$ cat src/rtl/dti_reg_pkg.sv
// dti_reg_pkg: state encodings shared by the DTI register slices
package dti_reg_pkg;
  typedef enum logic [1:0] {EMPTY, ONE, TWO} dskid_state_t;
  typedef enum logic {PASS, SKID} dskid_skid_t;
endpackage

$ cat src/rtl/dti_if.sv
// dti_if: valid/ready handshake bundle; snk faces the producer, src faces the consumer
interface dti_if #(parameter int W = 8) ();
  logic [W-1:0] data;
  logic         valid;
  logic         ready;
  modport snk (input data, input valid, output ready);
  modport src (output data, output valid, input ready);
endinterface

$ cat src/rtl/dskid.sv
// dskid: registered-ready skid slice; FWD_REG=1 adds an output register for two-entry decoupling
module dskid
  import dti_reg_pkg::*;
#(
  parameter bit FWD_REG = 1'b0
) (
  input logic clk,
  input logic rst,
  dti_if.snk  din,
  dti_if.src  dout
);
  localparam int W = $bits(din.data);
  if ($bits(din.data) != $bits(dout.data)) begin : g_bad
    $error("dskid: din/dout width mismatch");
  end
  logic [W-1:0] s_q, s_d;
  logic         cap;
  always_comb s_d = cap ? din.data : s_q;
  always_ff @(posedge clk) s_q <= s_d;
  if (!FWD_REG) begin : g_pass
    dskid_skid_t st_q, st_d;
    always_comb begin
      cap  = (st_q == PASS) && din.valid && !dout.ready;
      st_d = (st_q == PASS) ? (cap ? SKID : PASS) : (dout.ready ? PASS : SKID);
    end
    always_ff @(posedge clk or negedge rst) begin
      if (!rst) st_q <= PASS;
      else      st_q <= st_d;
    end
    // rst gates the pass-through valid so nothing escapes while reset is held
    assign din.ready  = st_q == PASS;
    assign dout.valid = rst && ((st_q == SKID) || din.valid);
    assign dout.data  = (st_q == PASS) ? din.data : s_q;
  end else begin : g_fwd
    dskid_state_t st_q, st_d;
    logic [W-1:0] o_q, o_d;
    logic         acc;
    always_comb begin
      acc  = din.valid && (st_q != TWO);
      cap  = acc && (st_q == ONE) && !dout.ready;
      o_d  = (acc && ((st_q == EMPTY) || dout.ready)) ? din.data :
             ((st_q == TWO) && dout.ready) ? s_q : o_q;
      st_d = (st_q == EMPTY) ? (acc ? ONE : EMPTY) :
             (st_q == ONE)   ? (cap ? TWO : (dout.ready && !acc) ? EMPTY : ONE) :
             (dout.ready ? ONE : TWO);
    end
    always_ff @(posedge clk or negedge rst) begin
      if (!rst) st_q <= EMPTY;
      else      st_q <= st_d;
    end
    always_ff @(posedge clk) o_q <= o_d;
    assign din.ready  = st_q != TWO;
    assign dout.valid = st_q != EMPTY;
    assign dout.data  = o_q;
  end
endmodule

$ cat src/flat_wrapper.sv
// flat-port wrapper written by rule: the top's interface ports become plain ports
module dskid_flat import dti_reg_pkg::*;
#(
  parameter bit FWD_REG = 1'b0
)
  (clk, rst, din_data, din_valid, din_ready, dout_data, dout_valid, dout_ready);
  dti_if #(.W(8)) din_i ();
  dti_if #(.W(8)) dout_i ();
  input logic clk;
  input logic rst;
  input wire logic [$bits(din_i.data)-1:0] din_data;
  input wire logic [$bits(din_i.valid)-1:0] din_valid;
  output wire logic [$bits(din_i.ready)-1:0] din_ready;
  output wire logic [$bits(dout_i.data)-1:0] dout_data;
  output wire logic [$bits(dout_i.valid)-1:0] dout_valid;
  input wire logic [$bits(dout_i.ready)-1:0] dout_ready;
  assign din_i.data = din_data;
  assign din_i.valid = din_valid;
  assign din_ready = din_i.ready;
  assign dout_data = dout_i.data;
  assign dout_valid = dout_i.valid;
  assign dout_i.ready = dout_ready;
  dskid #(.FWD_REG(FWD_REG)) u_core (.clk(clk), .rst(rst), .din(din_i), .dout(dout_i));
endmodule
$ cat config.mk
export PLATFORM = asap7
export DESIGN_NAME = dskid_flat
export DESIGN_NICKNAME = d
export VERILOG_FILES = /design/src/rtl/dti_reg_pkg.sv /design/src/rtl/dti_if.sv /design/src/rtl/dskid.sv /design/src/flat_wrapper.sv
export SDC_FILE = /design/constraint.sdc
export NUM_CORES = 1
export LEC_CHECK = 0
export ABC_AREA = 1
export BUFFER_PORTS_ARGS = -buffer_cell BUFx3_ASAP7_75t_R
export CAP_MARGIN = 20
export CORE_UTILIZATION = 50
export CORNER = BC
export DETAILED_ROUTE_END_ITERATION = 16
export GPL_ROUTABILITY_DRIVEN = 0
export PLACE_DENSITY = 0.8
export REMOVE_ABC_BUFFERS = 1
export SLEW_MARGIN = 30
export SYNTH_ARGS = -nofsm -noshare
export SYNTH_HDL_FRONTEND = slang
export SYNTH_SLANG_ARGS = --single-unit
$ cat constraint.sdc
# times in ps, capacitances in fF
create_clock -name clk -period 347 [get_ports clk]
set_input_delay 34.7 -clock clk [delete_from_list [all_inputs] [get_ports clk]]
set_output_delay 34.7 -clock clk [all_outputs]
set_load 0.5 [all_outputs]
==> run_results.csv, run 1 <==
group,metric,value,unit
outcome,status,"completed",
clock_tree,cts_tree,"built",
sta,rsz0062_at_grt,"false",
power,power.density,11400,mW/mm^2
setup_path,critical_path_slowest_stage_cell,"DFFASRHQNx1_ASAP7_75t_R",
yosys,synthesis.yosys.warnings,1,
grt,grt_pass1_wl,227,um
sta,setup-violations-final,0,
setup_path,critical_path.startpoint_type,"register",
flow_run,cap_viol_max_count,0,
placement,hpwlAfterDp,106,um
clock_tree,postCtsResizedCells,0,
placement,dpl_cell_area,10.2,um^2
setup_path,critPathCaptureType,"primary output",
yosys,synth.ff_latch_count,9,
floorplan,row_count,14,
setup_path,critPathMaxFanout,20,
sta,finalSetupTns,0,ps
setup_path,worst-endpoint-arrival,196,ps
power,leakagePower,5.26,nW
route,detail_route.drc_violations,0,
clock_tree,cts_inserted_buffers,3,
sta,final_min_period_over_clock_period,66.4,%
grt,first_global_vias,599,
floorplan,initial_core_util,54.5,%
final_layout,layout.core_utilization,70.1,%
sta,fin_skew,1.34,ps
grt,grt_overflow,0,
yosys,synthesis.instances,67,
yosys,synth_cell_type_count,16,
yosys,seq_area_frac_synth,32.9,%
clock_tree,cts.repair_timing.setup_buffer_count,0,
route,vias,579,
grt,grt_max_degree,21,
clock_tree,cts-hold-fix-buffers,1,
route,wirelength,132,um
setup_path,worst_path_largest_cell_delay,103,ps
sta,finalWorstSetupSlack,117,ps
final_layout,post-route-cell-area,10.6,um^2
route,m4_wirelength,13,um
clock_tree,clk_path_buf_depth,2,
sta,max_freq,4.34,GHz
placement,dpl_worst_slack,151,ps
floorplan,num_io_pins,22,
yosys,avgSynthCellArea,0.123,um^2
route,m3_wirelength,67,um
sta,final.hold.worst_slack,7.64,ps
setup_path,path_cells,"NOR2x1, AO21x1, BUFx3",
sta,final_max_slew_violation_count,0,
final_layout,final_net_count,103,
placement,buffers_added_on_ports,21,
placement,numPlacedInstances,113,
clock_tree,clk_pin_slew_worst_paths,13,ps
route,postRouteAntennaNets,0,
setup_path,crit_buf_inv,1,
floorplan,core-area,15.1,um^2
yosys,mappedNetlistArea,8.24,um^2
final_layout,post_layout_nonfiller_instances,118,
final_layout,multiInputGateArea,3.98,um^2
power,peakVddDrop,0.00264,V
clock_tree,cts.root.buffer_cell,"BUFx2_ASAP7_75t_R",
power,total_power,0.121,mW
grt,grtUsageTotal,5.12,%
floorplan,die_x,6.06,um
floorplan,die_height,6.06,um
route,drt_first_pass_iters,1,
setup_path,path_class,"register to primary output",
floorplan,dieArea,36.7,um^2
final_layout,seq_area,2.71,um^2
clock_tree,tritoncts_num_sinks,9,
setup_path,timing.critical_path.required,312,ps
sta,max-slew-margin-rel,51.4,%
sta,transition_time_at_the_pin_with_the_least_slew_margin,155,ps
final_layout,layout-drive-gt1-share,37.8,%
worst_hold_path,hold_path.class,"input pin to asynchronous set/reset pin",
route,wl_per_cell,1.12,um
setup_path,crit_family,"flip-flops",
final_layout,area_growth_syn_to_layout,28.5,%
route,m2Wirelength,41,um
sta,hold_viol_final,0,
route,drt-initial-drc-count,0,
sta,period_needed,230,ps
final_layout,diodes,0,
clock_tree,cts.htree.levels,1,
final_layout,nFillCells,86,
route,viasPerCell,4.91,
clock_tree,clkLatencyLatePin,28,ps
state kept, by name, indices dropped and copies added (netlist names):
register	count
u_core.s_q	8
u_core.g_pass.st_q	1
placed cells by master, fill, tap and decap left out, drive strengths merged:
master,instances
NOR2,8
INV,18
OAI21,16
DFFASRHQN,1
AO21,8
DFFHQN,8
NAND3,1
NAND2,1
BUF,26
OA21,2
TIEHI,1
where the power goes:
part	switching, mW	total (mW)	internal [mW]
Sequential	0.00733	0.0546	0.0473
Combinational	0.0173	0.0369	0.0195
Clock	0.0139	0.0291	0.0152
worst paths after layout:
path,startpoint,to,slack (ps),cells past startpoint
max,u_core.g_pass.st_q$_DFF_PN0_,dout_data[3],117,3
min,rst,u_core.g_pass.st_q$_DFF_PN0_,8,2
max reg2reg,u_core.g_pass.st_q$_DFF_PN0_,u_core.s_q[4]$_DFFE_PP_,156,3
min reg2reg,u_core.s_q[3]$_DFFE_PP_,u_core.s_q[3]$_DFFE_PP_,44,3
max in group asynchronous,rst,u_core.g_pass.st_q$_DFF_PN0_,328,2
min in group clk,din_data[0],u_core.s_q[0]$_DFFE_PP_,17,3
routing by layer:
layer / up-vias / share of wire, % / global-route usage, %
M4: 14 / 9.8 / 2.63
M5: 0 / 6.8 / 3.19
M7: - / 0 / 0
M6: 0 / 0 / 0
M2: 292 / 31 / 9.28
M1: 249 / - / -
M3: 24 / 51 / 10.1
cells by family after synthesis:
logic type	Yosys count	share of synthesized area, %
buffers and inverters	21	18.2
DFF	9	32.9
other	1	0.531
and+or+nand+nor	10	14.5
AOI/OAI and AO/OA	26	33.8
Yosys cell counts:
| cell type | instances | area (um^2) |
|---|---|---|
| INVx1_ASAP7_75t_R | 16 | 0.700 |
| OAI21x1_ASAP7_75t_R | 16 | 1.87 |
| DFFHQNx1_ASAP7_75t_R | 8 | 2.33 |
| AO21x1_ASAP7_75t_R | 7 | 0.612 |
| NOR2x1_ASAP7_75t_R | 7 | 0.612 |
| BUFx12f_ASAP7_75t_R | 2 | 0.525 |
| OA21x2_ASAP7_75t_R | 2 | 0.204 |
| AO21x2_ASAP7_75t_R | 1 | 0.102 |
| BUFx6f_ASAP7_75t_R | 1 | 0.146 |
| DFFASRHQNx1_ASAP7_75t_R | 1 | 0.379 |
| INVx2_ASAP7_75t_R | 1 | 0.0583 |
| INVx3_ASAP7_75t_R | 1 | 0.0729 |
| NAND2x2_ASAP7_75t_R | 1 | 0.146 |
| NAND3x2_ASAP7_75t_R | 1 | 0.292 |
| NOR2x2_ASAP7_75t_R | 1 | 0.146 |
| TIEHIx1_ASAP7_75t_R | 1 | 0.0437 |
layout make-up:
| type | count | share of cell area [%] |
|---|---|---|
| multi-input cells | 36 | 37.6 |
| flip-flops and latches | 9 | 25.6 |
| tie cells | 1 | 0.413 |
| clock buffers | 4 | 2.75 |
| inverters | 18 | 7.85 |
| repair buffers | 22 | 18.0 |
| well taps | 28 | 7.71 |
(Power assumes the default switching activity.)
==> run 2, diff against run 1 <==
--- a/config.mk
+++ b/config.mk
@@ -5,14 +5,15 @@
 export SDC_FILE = /design/constraint.sdc
 export NUM_CORES = 1
 export LEC_CHECK = 0
-export ABC_AREA = 1
+export ABC_AREA = 0
 export BUFFER_PORTS_ARGS = -buffer_cell BUFx3_ASAP7_75t_R
 export CAP_MARGIN = 20
-export CORE_UTILIZATION = 50
+export CORE_AREA = 1 1 5.1 5.3
 export CORNER = BC
 export DETAILED_ROUTE_END_ITERATION = 16
+export DIE_AREA = 0 0 6.1 6.3
 export GPL_ROUTABILITY_DRIVEN = 0
-export PLACE_DENSITY = 0.8
+export PLACE_DENSITY = 0.72
 export REMOVE_ABC_BUFFERS = 1
 export SLEW_MARGIN = 30
 export SYNTH_ARGS = -nofsm -noshare
==> constraint.sdc (replaced) <==
# times in ps, capacitances in fF
create_clock -name clk -period 220 [get_ports clk]
set_input_delay 22 -clock clk [delete_from_list [all_inputs] [get_ports clk]]
set_output_delay 22 -clock clk [all_outputs]
set_load 0.5 [all_outputs]
==> run 2 against run 1 <==
Net effect: cell area down 5.0%; power increased by 72%; critical path type unchanged; setup slack worse by 75 ps; synthesized area is 15% lower; critical path depth grew 1; sequential share of layout area up 1.3 points; largest cell class unchanged.
==> run_results.csv, run 2 <==
group,metric,value,unit
route,m4_wirelength,14,um
power,total_power,0.207,mW
clock_tree,cts_tree,"built",
yosys,synth_cell_type_count,16,
yosys,ys_top_cells_by_area,"DFFHQNx1_ASAP7_75t_R 33%, AND4x1_ASAP7_75t_R 12%, AO21x2_ASAP7_75t_R 8.7%",
yosys,synthesis.instances,60,
setup_path,critical_path_slowest_stage_cell,"DFFASRHQNx1_ASAP7_75t_R",
sta,finalWorstSetupSlack,41.0,ps
route,drt_first_pass_iters,2,
final_layout,diodes,0,
setup_path,worst-endpoint-arrival,157,ps
setup_path,worstRegToRegCells,3,
yosys,mappedNetlistArea,7.04,um^2
placement,dpl_cell_area,9.46,um^2
yosys,seq_area_frac_synth,38.5,%
floorplan,die_height,6.30,um
route,detail_route.drc_violations,0,
sta,final.hold.worst_slack,4.45,ps
placement,dpl_worst_slack,76.2,ps
sta,transition_time_at_the_pin_with_the_least_slew_margin,47.1,ps
final_layout,layout.core_utilization,61.3,%
power,peakVddDrop,0.00509,V
yosys,post_synth_arst_share,11.1,%
setup_path,critPathMostFrequentCell,"BUFx3_ASAP7_75t_R",
route,postRouteAntennaNets,0,
worst_hold_path,hold_path.class,"input pin to asynchronous set/reset pin",
final_layout,leading_cell_type_in_the_layout_fill_and_taps_excluded,"BUFx3_ASAP7_75t_R",
final_layout,largest_reg_flops,8,
final_layout,nFillCells,97,
final_layout,final_net_count,97,
route,drt-initial-drc-count,15,
grt,grt_max_degree,16,
clock_tree,clkLatencyLatePin,30,ps
sta,final_min_period_over_clock_period,81.4,%
yosys,yosysMostFrequentCell,"INVx1_ASAP7_75t_R",
sta,rsz0062_at_grt,"false",
setup_path,rr_startpoint,"u_core.g_pass.st_q$_DFF_PN0_",
flow_run,cap_viol_max_count,0,
yosys,synthesis.yosys.warnings,1,
clock_tree,clk_path_buf_depth,2,
setup_path,path_cells,"BUFx3, AND2x2, AO21x1, BUFx3",
floorplan,row_count,15,
sta,fin_skew,2.12,ps
setup_path,critPathCaptureType,"primary output",
setup_path,timing.critical_path.required,198,ps
sta,final_max_slew_violation_count,0,
grt,first_global_vias,531,
yosys,synth.ff_latch_count,9,
route,viasPerCell,4.90,
route,vias,559,
sta,setup-violations-final,0,
setup_path,critPathMaxFanout,15,
yosys,avgSynthCellArea,0.117,um^2
placement,numPlacedInstances,108,
grt,grtUsageTotal,4.76,%
setup_path,critical_path.startpoint_type,"register",
final_layout,max_flop_register,"u_core.s_q",
clock_tree,clk_pin_slew_worst_paths,16,ps
clock_tree,cts_inserted_buffers,3,
route,m2Wirelength,51,um
setup_path,path_class,"register to primary output",
route,m3_wirelength,56,um
sta,max_freq,5.59,GHz
final_layout,layout-drive-gt1-share,53.6,%
final_layout,post-route-cell-area,10.1,um^2
floorplan,dieArea,38.4,um^2
clock_tree,cts.root.buffer_cell,"BUFx2_ASAP7_75t_R",
final_layout,post_layout_nonfiller_instances,114,
sta,hold_viol_final,0,
power,power.density,20600,mW/mm^2
yosys,most_area_hungry_cell_type_in_the_yosys_netlist,"DFFHQNx1_ASAP7_75t_R",
placement,hpwlAfterDp,100,um
power,leakagePower,5.86,nW
clock_tree,cts.htree.levels,1,
final_layout,area_growth_syn_to_layout,42.9,%
sta,finalSetupTns,0,ps
clock_tree,tritoncts_num_sinks,9,
outcome,status,"completed",
route,wl_per_cell,1.18,um
floorplan,initial_core_util,42.9,%
floorplan,core-area,16.4,um^2
floorplan,die_x,6.10,um
yosys,synth_top_cell_area_share,33.1,%
sta,max-slew-margin-rel,85.3,%
route,wirelength,134,um
floorplan,num_io_pins,22,
final_layout,layout.cells.most_common_list,"22 x BUFx3_ASAP7_75t_R, 10 x INVx1_ASAP7_75t_R, 8 x AND4x1_ASAP7_75t_R, 8 x DFFHQNx1_ASAP7_75t_R",
setup_path,worst_setup_path_startpoint,"u_core.g_pass.st_q$_DFF_PN0_",
final_layout,layout_top_registers,"u_core.s_q: 8 flops, u_core.g_pass.st_q: 1 flops",
grt,grt_overflow,0,
setup_path,worst_path_largest_cell_delay,51,ps
grt,grt_pass1_wl,217,um
yosys,ys.flop_type,"DFFHQNx1_ASAP7_75t_R",
placement,buffers_added_on_ports,21,
sta,period_needed,179,ps
yosys,synth_common_cells,"10 x INVx1_ASAP7_75t_R, 8 x AND4x1_ASAP7_75t_R, 8 x DFFHQNx1_ASAP7_75t_R",
-- run 2: cell count changes after synthesis, moves of 5 or more --
cell / before / now
NOR2x1_ASAP7_75t_R: 7 / 0
AND2x2_ASAP7_75t_R: 0 / 6
OAI21x1_ASAP7_75t_R: 16 / 0
AND4x1_ASAP7_75t_R: 0 / 8
INVx1_ASAP7_75t_R: 16 / 10
AO21x2_ASAP7_75t_R: 1 / 6
-- run 2: final timing paths --
kind | end | slack [ps]
worst min-delay path | u_core.g_pass.st_q$_DFF_PN0_ | 4
worst min register to register | u_core.s_q[5]$_DFFE_PP_ | 37
max in group asynchronous | u_core.g_pass.st_q$_DFF_PN0_ | 204
min in group clk | u_core.s_q[1]$_DFFE_PP_ | 14
worst max register to register | u_core.s_q[0]$_DFFE_PP_ | 84
worst max-delay path | dout_data[2] | 41
-- run 2: timing repair --
| action | in CTS | in global routing |
|---|---|---|
| hold buffers | 2 | 0 |
| gates resized for setup | 0 | 0 |
| hold endpoints to repair | 1 | 0 |
| setup buffers | 0 | 0 |
-- run 2: power breakdown --
part | internal (mW) | total [mW] | switching [mW]
registers | 0.0743 | 0.0789 | 0.00461
clock network | 0.0487 | 0.0737 | 0.0251
logic | 0.0333 | 0.0543 | 0.0211
total | 0.156 | 0.207 | 0.0507
-- run 2: cell families after synthesis --
kind of cell / Yosys count / synth area share (%)
AO/OA/AOI/OAI: 18 / 25.3
buffers and inverters: 15 / 12.8
flip-flops: 9 / 38.5
other: 1 / 0.621
AND/OR/NAND/NOR: 17 / 22.8
-- run 2: worst max-delay path, delay by kind of cell, from the launching register on --
| kind | cells | cell delay, ps |
|---|---|---|
| compound gates | 1 | 15 |
| buf+inv | 2 | 39 |
| flops | 1 | 51 |
| simple gates | 1 | 20 |
-- run 2: area by class of cell --
type / instances / area [um^2] / share of cell area (%)
Sequential cell: 9 / 2.71 / 27.0
Clock buffer: 4 / 0.452 / 4.49
Tie cell: 1 / 0.0437 / 0.435
Tap cell: 30 / 0.875 / 8.70
Inverter: 11 / 0.525 / 5.22
Multi-Input combinational cell: 35 / 3.38 / 33.6
Timing Repair Buffer: 24 / 2.07 / 20.6
-- run 2: per-layer routing --
layer	part of all wire, %	vias up	track usage [%]
M1	-	245	-
M2	38	263	9.52
M3	42	33	7.57
M4	10	18	2.64
M5	9.7	0	4.24
M6	0	0	0
M7	0	-	0
==> run 3, diff against run 2 <==
--- a/config.mk
+++ b/config.mk
@@ -5,15 +5,14 @@
 export SDC_FILE = /design/constraint.sdc
 export NUM_CORES = 1
 export LEC_CHECK = 0
-export ABC_AREA = 0
+export ABC_AREA = 1
 export BUFFER_PORTS_ARGS = -buffer_cell BUFx3_ASAP7_75t_R
 export CAP_MARGIN = 20
-export CORE_AREA = 1 1 5.1 5.3
+export CORE_UTILIZATION = 49
 export CORNER = BC
 export DETAILED_ROUTE_END_ITERATION = 16
-export DIE_AREA = 0 0 6.1 6.3
 export GPL_ROUTABILITY_DRIVEN = 0
-export PLACE_DENSITY = 0.72
+export PLACE_DENSITY = 0.78
 export REMOVE_ABC_BUFFERS = 1
 export SLEW_MARGIN = 30
 export SYNTH_ARGS = -nofsm -noshare
==> constraint.sdc (replaced) <==
# times in ps, capacitances in fF
create_clock -name clk -period 170 [get_ports clk]
set_input_delay 17 -clock clk [delete_from_list [all_inputs] [get_ports clk]]
set_output_delay 17 -clock clk [all_outputs]
set_load 0.5 [all_outputs]
==> run 3 against run 2 <==
Net effect: count of clock-buffer cells in the layout is the same; sequential power rose by 34%; sequential cell count unchanged; critical path type unchanged; sequential share of layout area fell by 3.6 points; die area is 3.2% lower; register-to-register slack lost 48 ps; non-clock buffer count rose by 9.
==> run_results.csv, run 3 (synthesized netlist as in run 1, its figures left out) <==
group,metric,value,unit
power,seqPwrFrac,37.3,%
power,peakVddDrop,0.00580,V
grt,grt_overflow,0,
grt,grt_max_degree,21,
final_layout,final_net_count,114,
final_layout,layout.cells.most_common_list,"21 x BUFx3_ASAP7_75t_R, 16 x INVx1_ASAP7_75t_R, 16 x OAI21x1_ASAP7_75t_R, 14 x BUFx2_ASAP7_75t_R, 8 x DFFHQNx1_ASAP7_75t_R",
route,vias,607,
setup_path,path_class,"register to primary output",
worst_hold_path,hold_path.class,"input pin to register",
clock_tree,clk_pin_slew_worst_paths,15,ps
power,leakagePower,5.98,nW
power,p_clk_share,32.9,%
sta,hold_viol_final,0,
clock_tree,cts.htree.levels,1,
final_layout,diodes,0,
route,detail_route.drc_violations,0,
sta,finalWorstSetupSlack,5.55,ps
clock_tree,clk_path_buf_depth,2,
floorplan,num_io_pins,22,
final_layout,leading_cell_type_in_the_layout_fill_and_taps_excluded,"BUFx3_ASAP7_75t_R",
setup_path,path_cells,"BUFx4f, NOR2x1, AO21x1, BUFx3",
setup_path,worst_path_largest_cell_delay,42,ps
power,internal_power,0.203,mW
setup_path,timing.critical_path.required,153,ps
floorplan,row_count,14,
sta,max_freq,6.08,GHz
setup_path,crit_buf_inv,2,
sta,rsz0062_at_grt,"false",
clock_tree,cts.repair_timing.setup_buffer_count,0,
sta,transition_time_at_the_pin_with_the_least_slew_margin,44.5,ps
grt,grt_use_m4,2.95,%
clock_tree,cts_inserted_buffers,3,
route,m2Wirelength,47,um
grt,grtUsageTotal,5.05,%
placement,dpl_worst_slack,34.6,ps
clock_tree,cts.root.buffer_cell,"BUFx2_ASAP7_75t_R",
sta,setup-violations-final,0,
final_layout,max_flop_register,"u_core.s_q",
outcome,status,"completed",
sta,max-slew-margin-rel,86.1,%
grt,first_global_vias,608,
setup_path,critPathCaptureType,"primary output",
route,viasPerCell,4.71,
power,switching_share,28.9,%
floorplan,die_height,6.10,um
placement,buffers_added_on_ports,21,
grt,grt_pass1_wl,230,um
sta,final_max_slew_violation_count,0,
clock_tree,clkLatencyLatePin,29,ps
power,total_power,0.286,mW
sta,final.hold.worst_slack,5.75,ps
sta,final_min_period_over_clock_period,96.7,%
route,m3_wirelength,57,um
setup_path,critical_path.startpoint_type,"register",
setup_path,critPathMaxFanout,20,
floorplan,core-area,15.3,um^2
final_layout,largest_reg_flops,8,
floorplan,die_x,6.10,um
final_layout,layout.core_utilization,75.7,%
route,drt_first_pass_iters,3,
placement,hpwlAfterDp,99.4,um
power,power.density,24600,mW/mm^2
grt,grt.m2_usage,9.48,%
final_layout,post_layout_nonfiller_instances,129,
sta,period_needed,164,ps
power,power.switching,0.0824,mW
final_layout,layout_top_registers,"u_core.s_q: 8 flops, u_core.g_pass.st_q: 1 flops",
placement,numPlacedInstances,114,
floorplan,initial_core_util,53.8,%
setup_path,worst-endpoint-arrival,147,ps
setup_path,critical_path_slowest_stage_cell,"DFFASRHQNx1_ASAP7_75t_R",
sta,fin_skew,1.56,ps
route,postRouteAntennaNets,0,
clock_tree,cts_tree,"built",
route,wl_per_cell,1.00,um
floorplan,dieArea,37.2,um^2
clock_tree,tritoncts_num_sinks,9,
final_layout,area_growth_syn_to_layout,40.7,%
route,drt-initial-drc-count,1,
setup_path,crit_family,"flip-flops",
route,m4_wirelength,12,um
power,p_comb_share,29.9,%
grt,grt_use_m3,8.98,%
grt,grt-busiest-layer,"M2",
flow_run,cap_viol_max_count,0,
route,wirelength,129,um
final_layout,layout-drive-gt1-share,44.6,%
[run 3: cell types whose count changed in the layout (fill, tap and decap cells not counted), sizes merged, moves of 2 or more]
cell,before,now
OAI21,0,16
OA21,4,2
AOI21,2,0
AND4,8,0
AO21,12,8
AND2,6,0
INV,11,18
NOR2,0,8
BUF,28,37
[run 3: path summary, 6_finish.rpt]
| kind | startpoint | to | slack, ps | cells past startpoint |
|---|---|---|---|---|
| worst max-delay path | u_core.g_pass.st_q$_DFF_PN0_ | dout_data[0] | 6 | 4 |
| worst min-delay path | din_valid | u_core.g_pass.st_q$_DFF_PN0_ | 6 | 2 |
| worst max register to register | u_core.g_pass.st_q$_DFF_PN0_ | u_core.s_q[3]$_DFFE_PP_ | 36 | 4 |
| worst min register to register | u_core.s_q[6]$_DFFE_PP_ | u_core.s_q[6]$_DFFE_PP_ | 44 | 3 |
| max in group asynchronous | rst | u_core.g_pass.st_q$_DFF_PN0_ | 147 | 4 |
| min in group asynchronous | rst | u_core.g_pass.st_q$_DFF_PN0_ | 11 | 4 |
[run 3: stage by stage]
stage / area (um^2) / setup TNS (ps)
2_1_floorplan: 7.57 / -18.9
3_3_place_gp: 10.3 / 0
3_5_place_dp: 10.3 / 0
4_1_cts: 11.6 / 0
5_1_grt: 11.6 / 0
6_report: 11.6 / 0
[run 3: layout make-up]
type,instances,area (um^2)
timing repair buffer,33,2.76
sequential,9,2.71
tie,1,0.0437
multi-input combinational,36,3.98
fill,92,3.72
tap,28,0.816
clock buffer,4,0.452
inverter,18,0.831
[run 3: layer usage]
layer / part of all wire [%] / vias to the layer above
M7: 0 / -
M6: 0 / 0
M5: 7.8 / 0
M4: 9.3 / 16
M3: 44 / 27
M2: 36 / 293
M1: - / 271
[run 3: what timing repair did]
item                                    CTS  global route
endpoints found under the setup margin    0             8
gates resized for setup                   0             1
hold buffers                             11             0
endpoints found under the hold margin     9             0
[run 3: power by group through the flow]
| stage | combinational (mW) | clock [mW] | sequential (mW) |
|---|---|---|---|
| floorplan | 0.0462 | 0 | 0.112 |
| global placement | 0.0798 | 0 | 0.108 |
| detailed placement | 0.0802 | 0 | 0.109 |
| CTS | 0.0859 | 0.0944 | 0.106 |
| global route | 0.0901 | 0.0973 | 0.107 |
| finish | 0.0853 | 0.0938 | 0.106 |
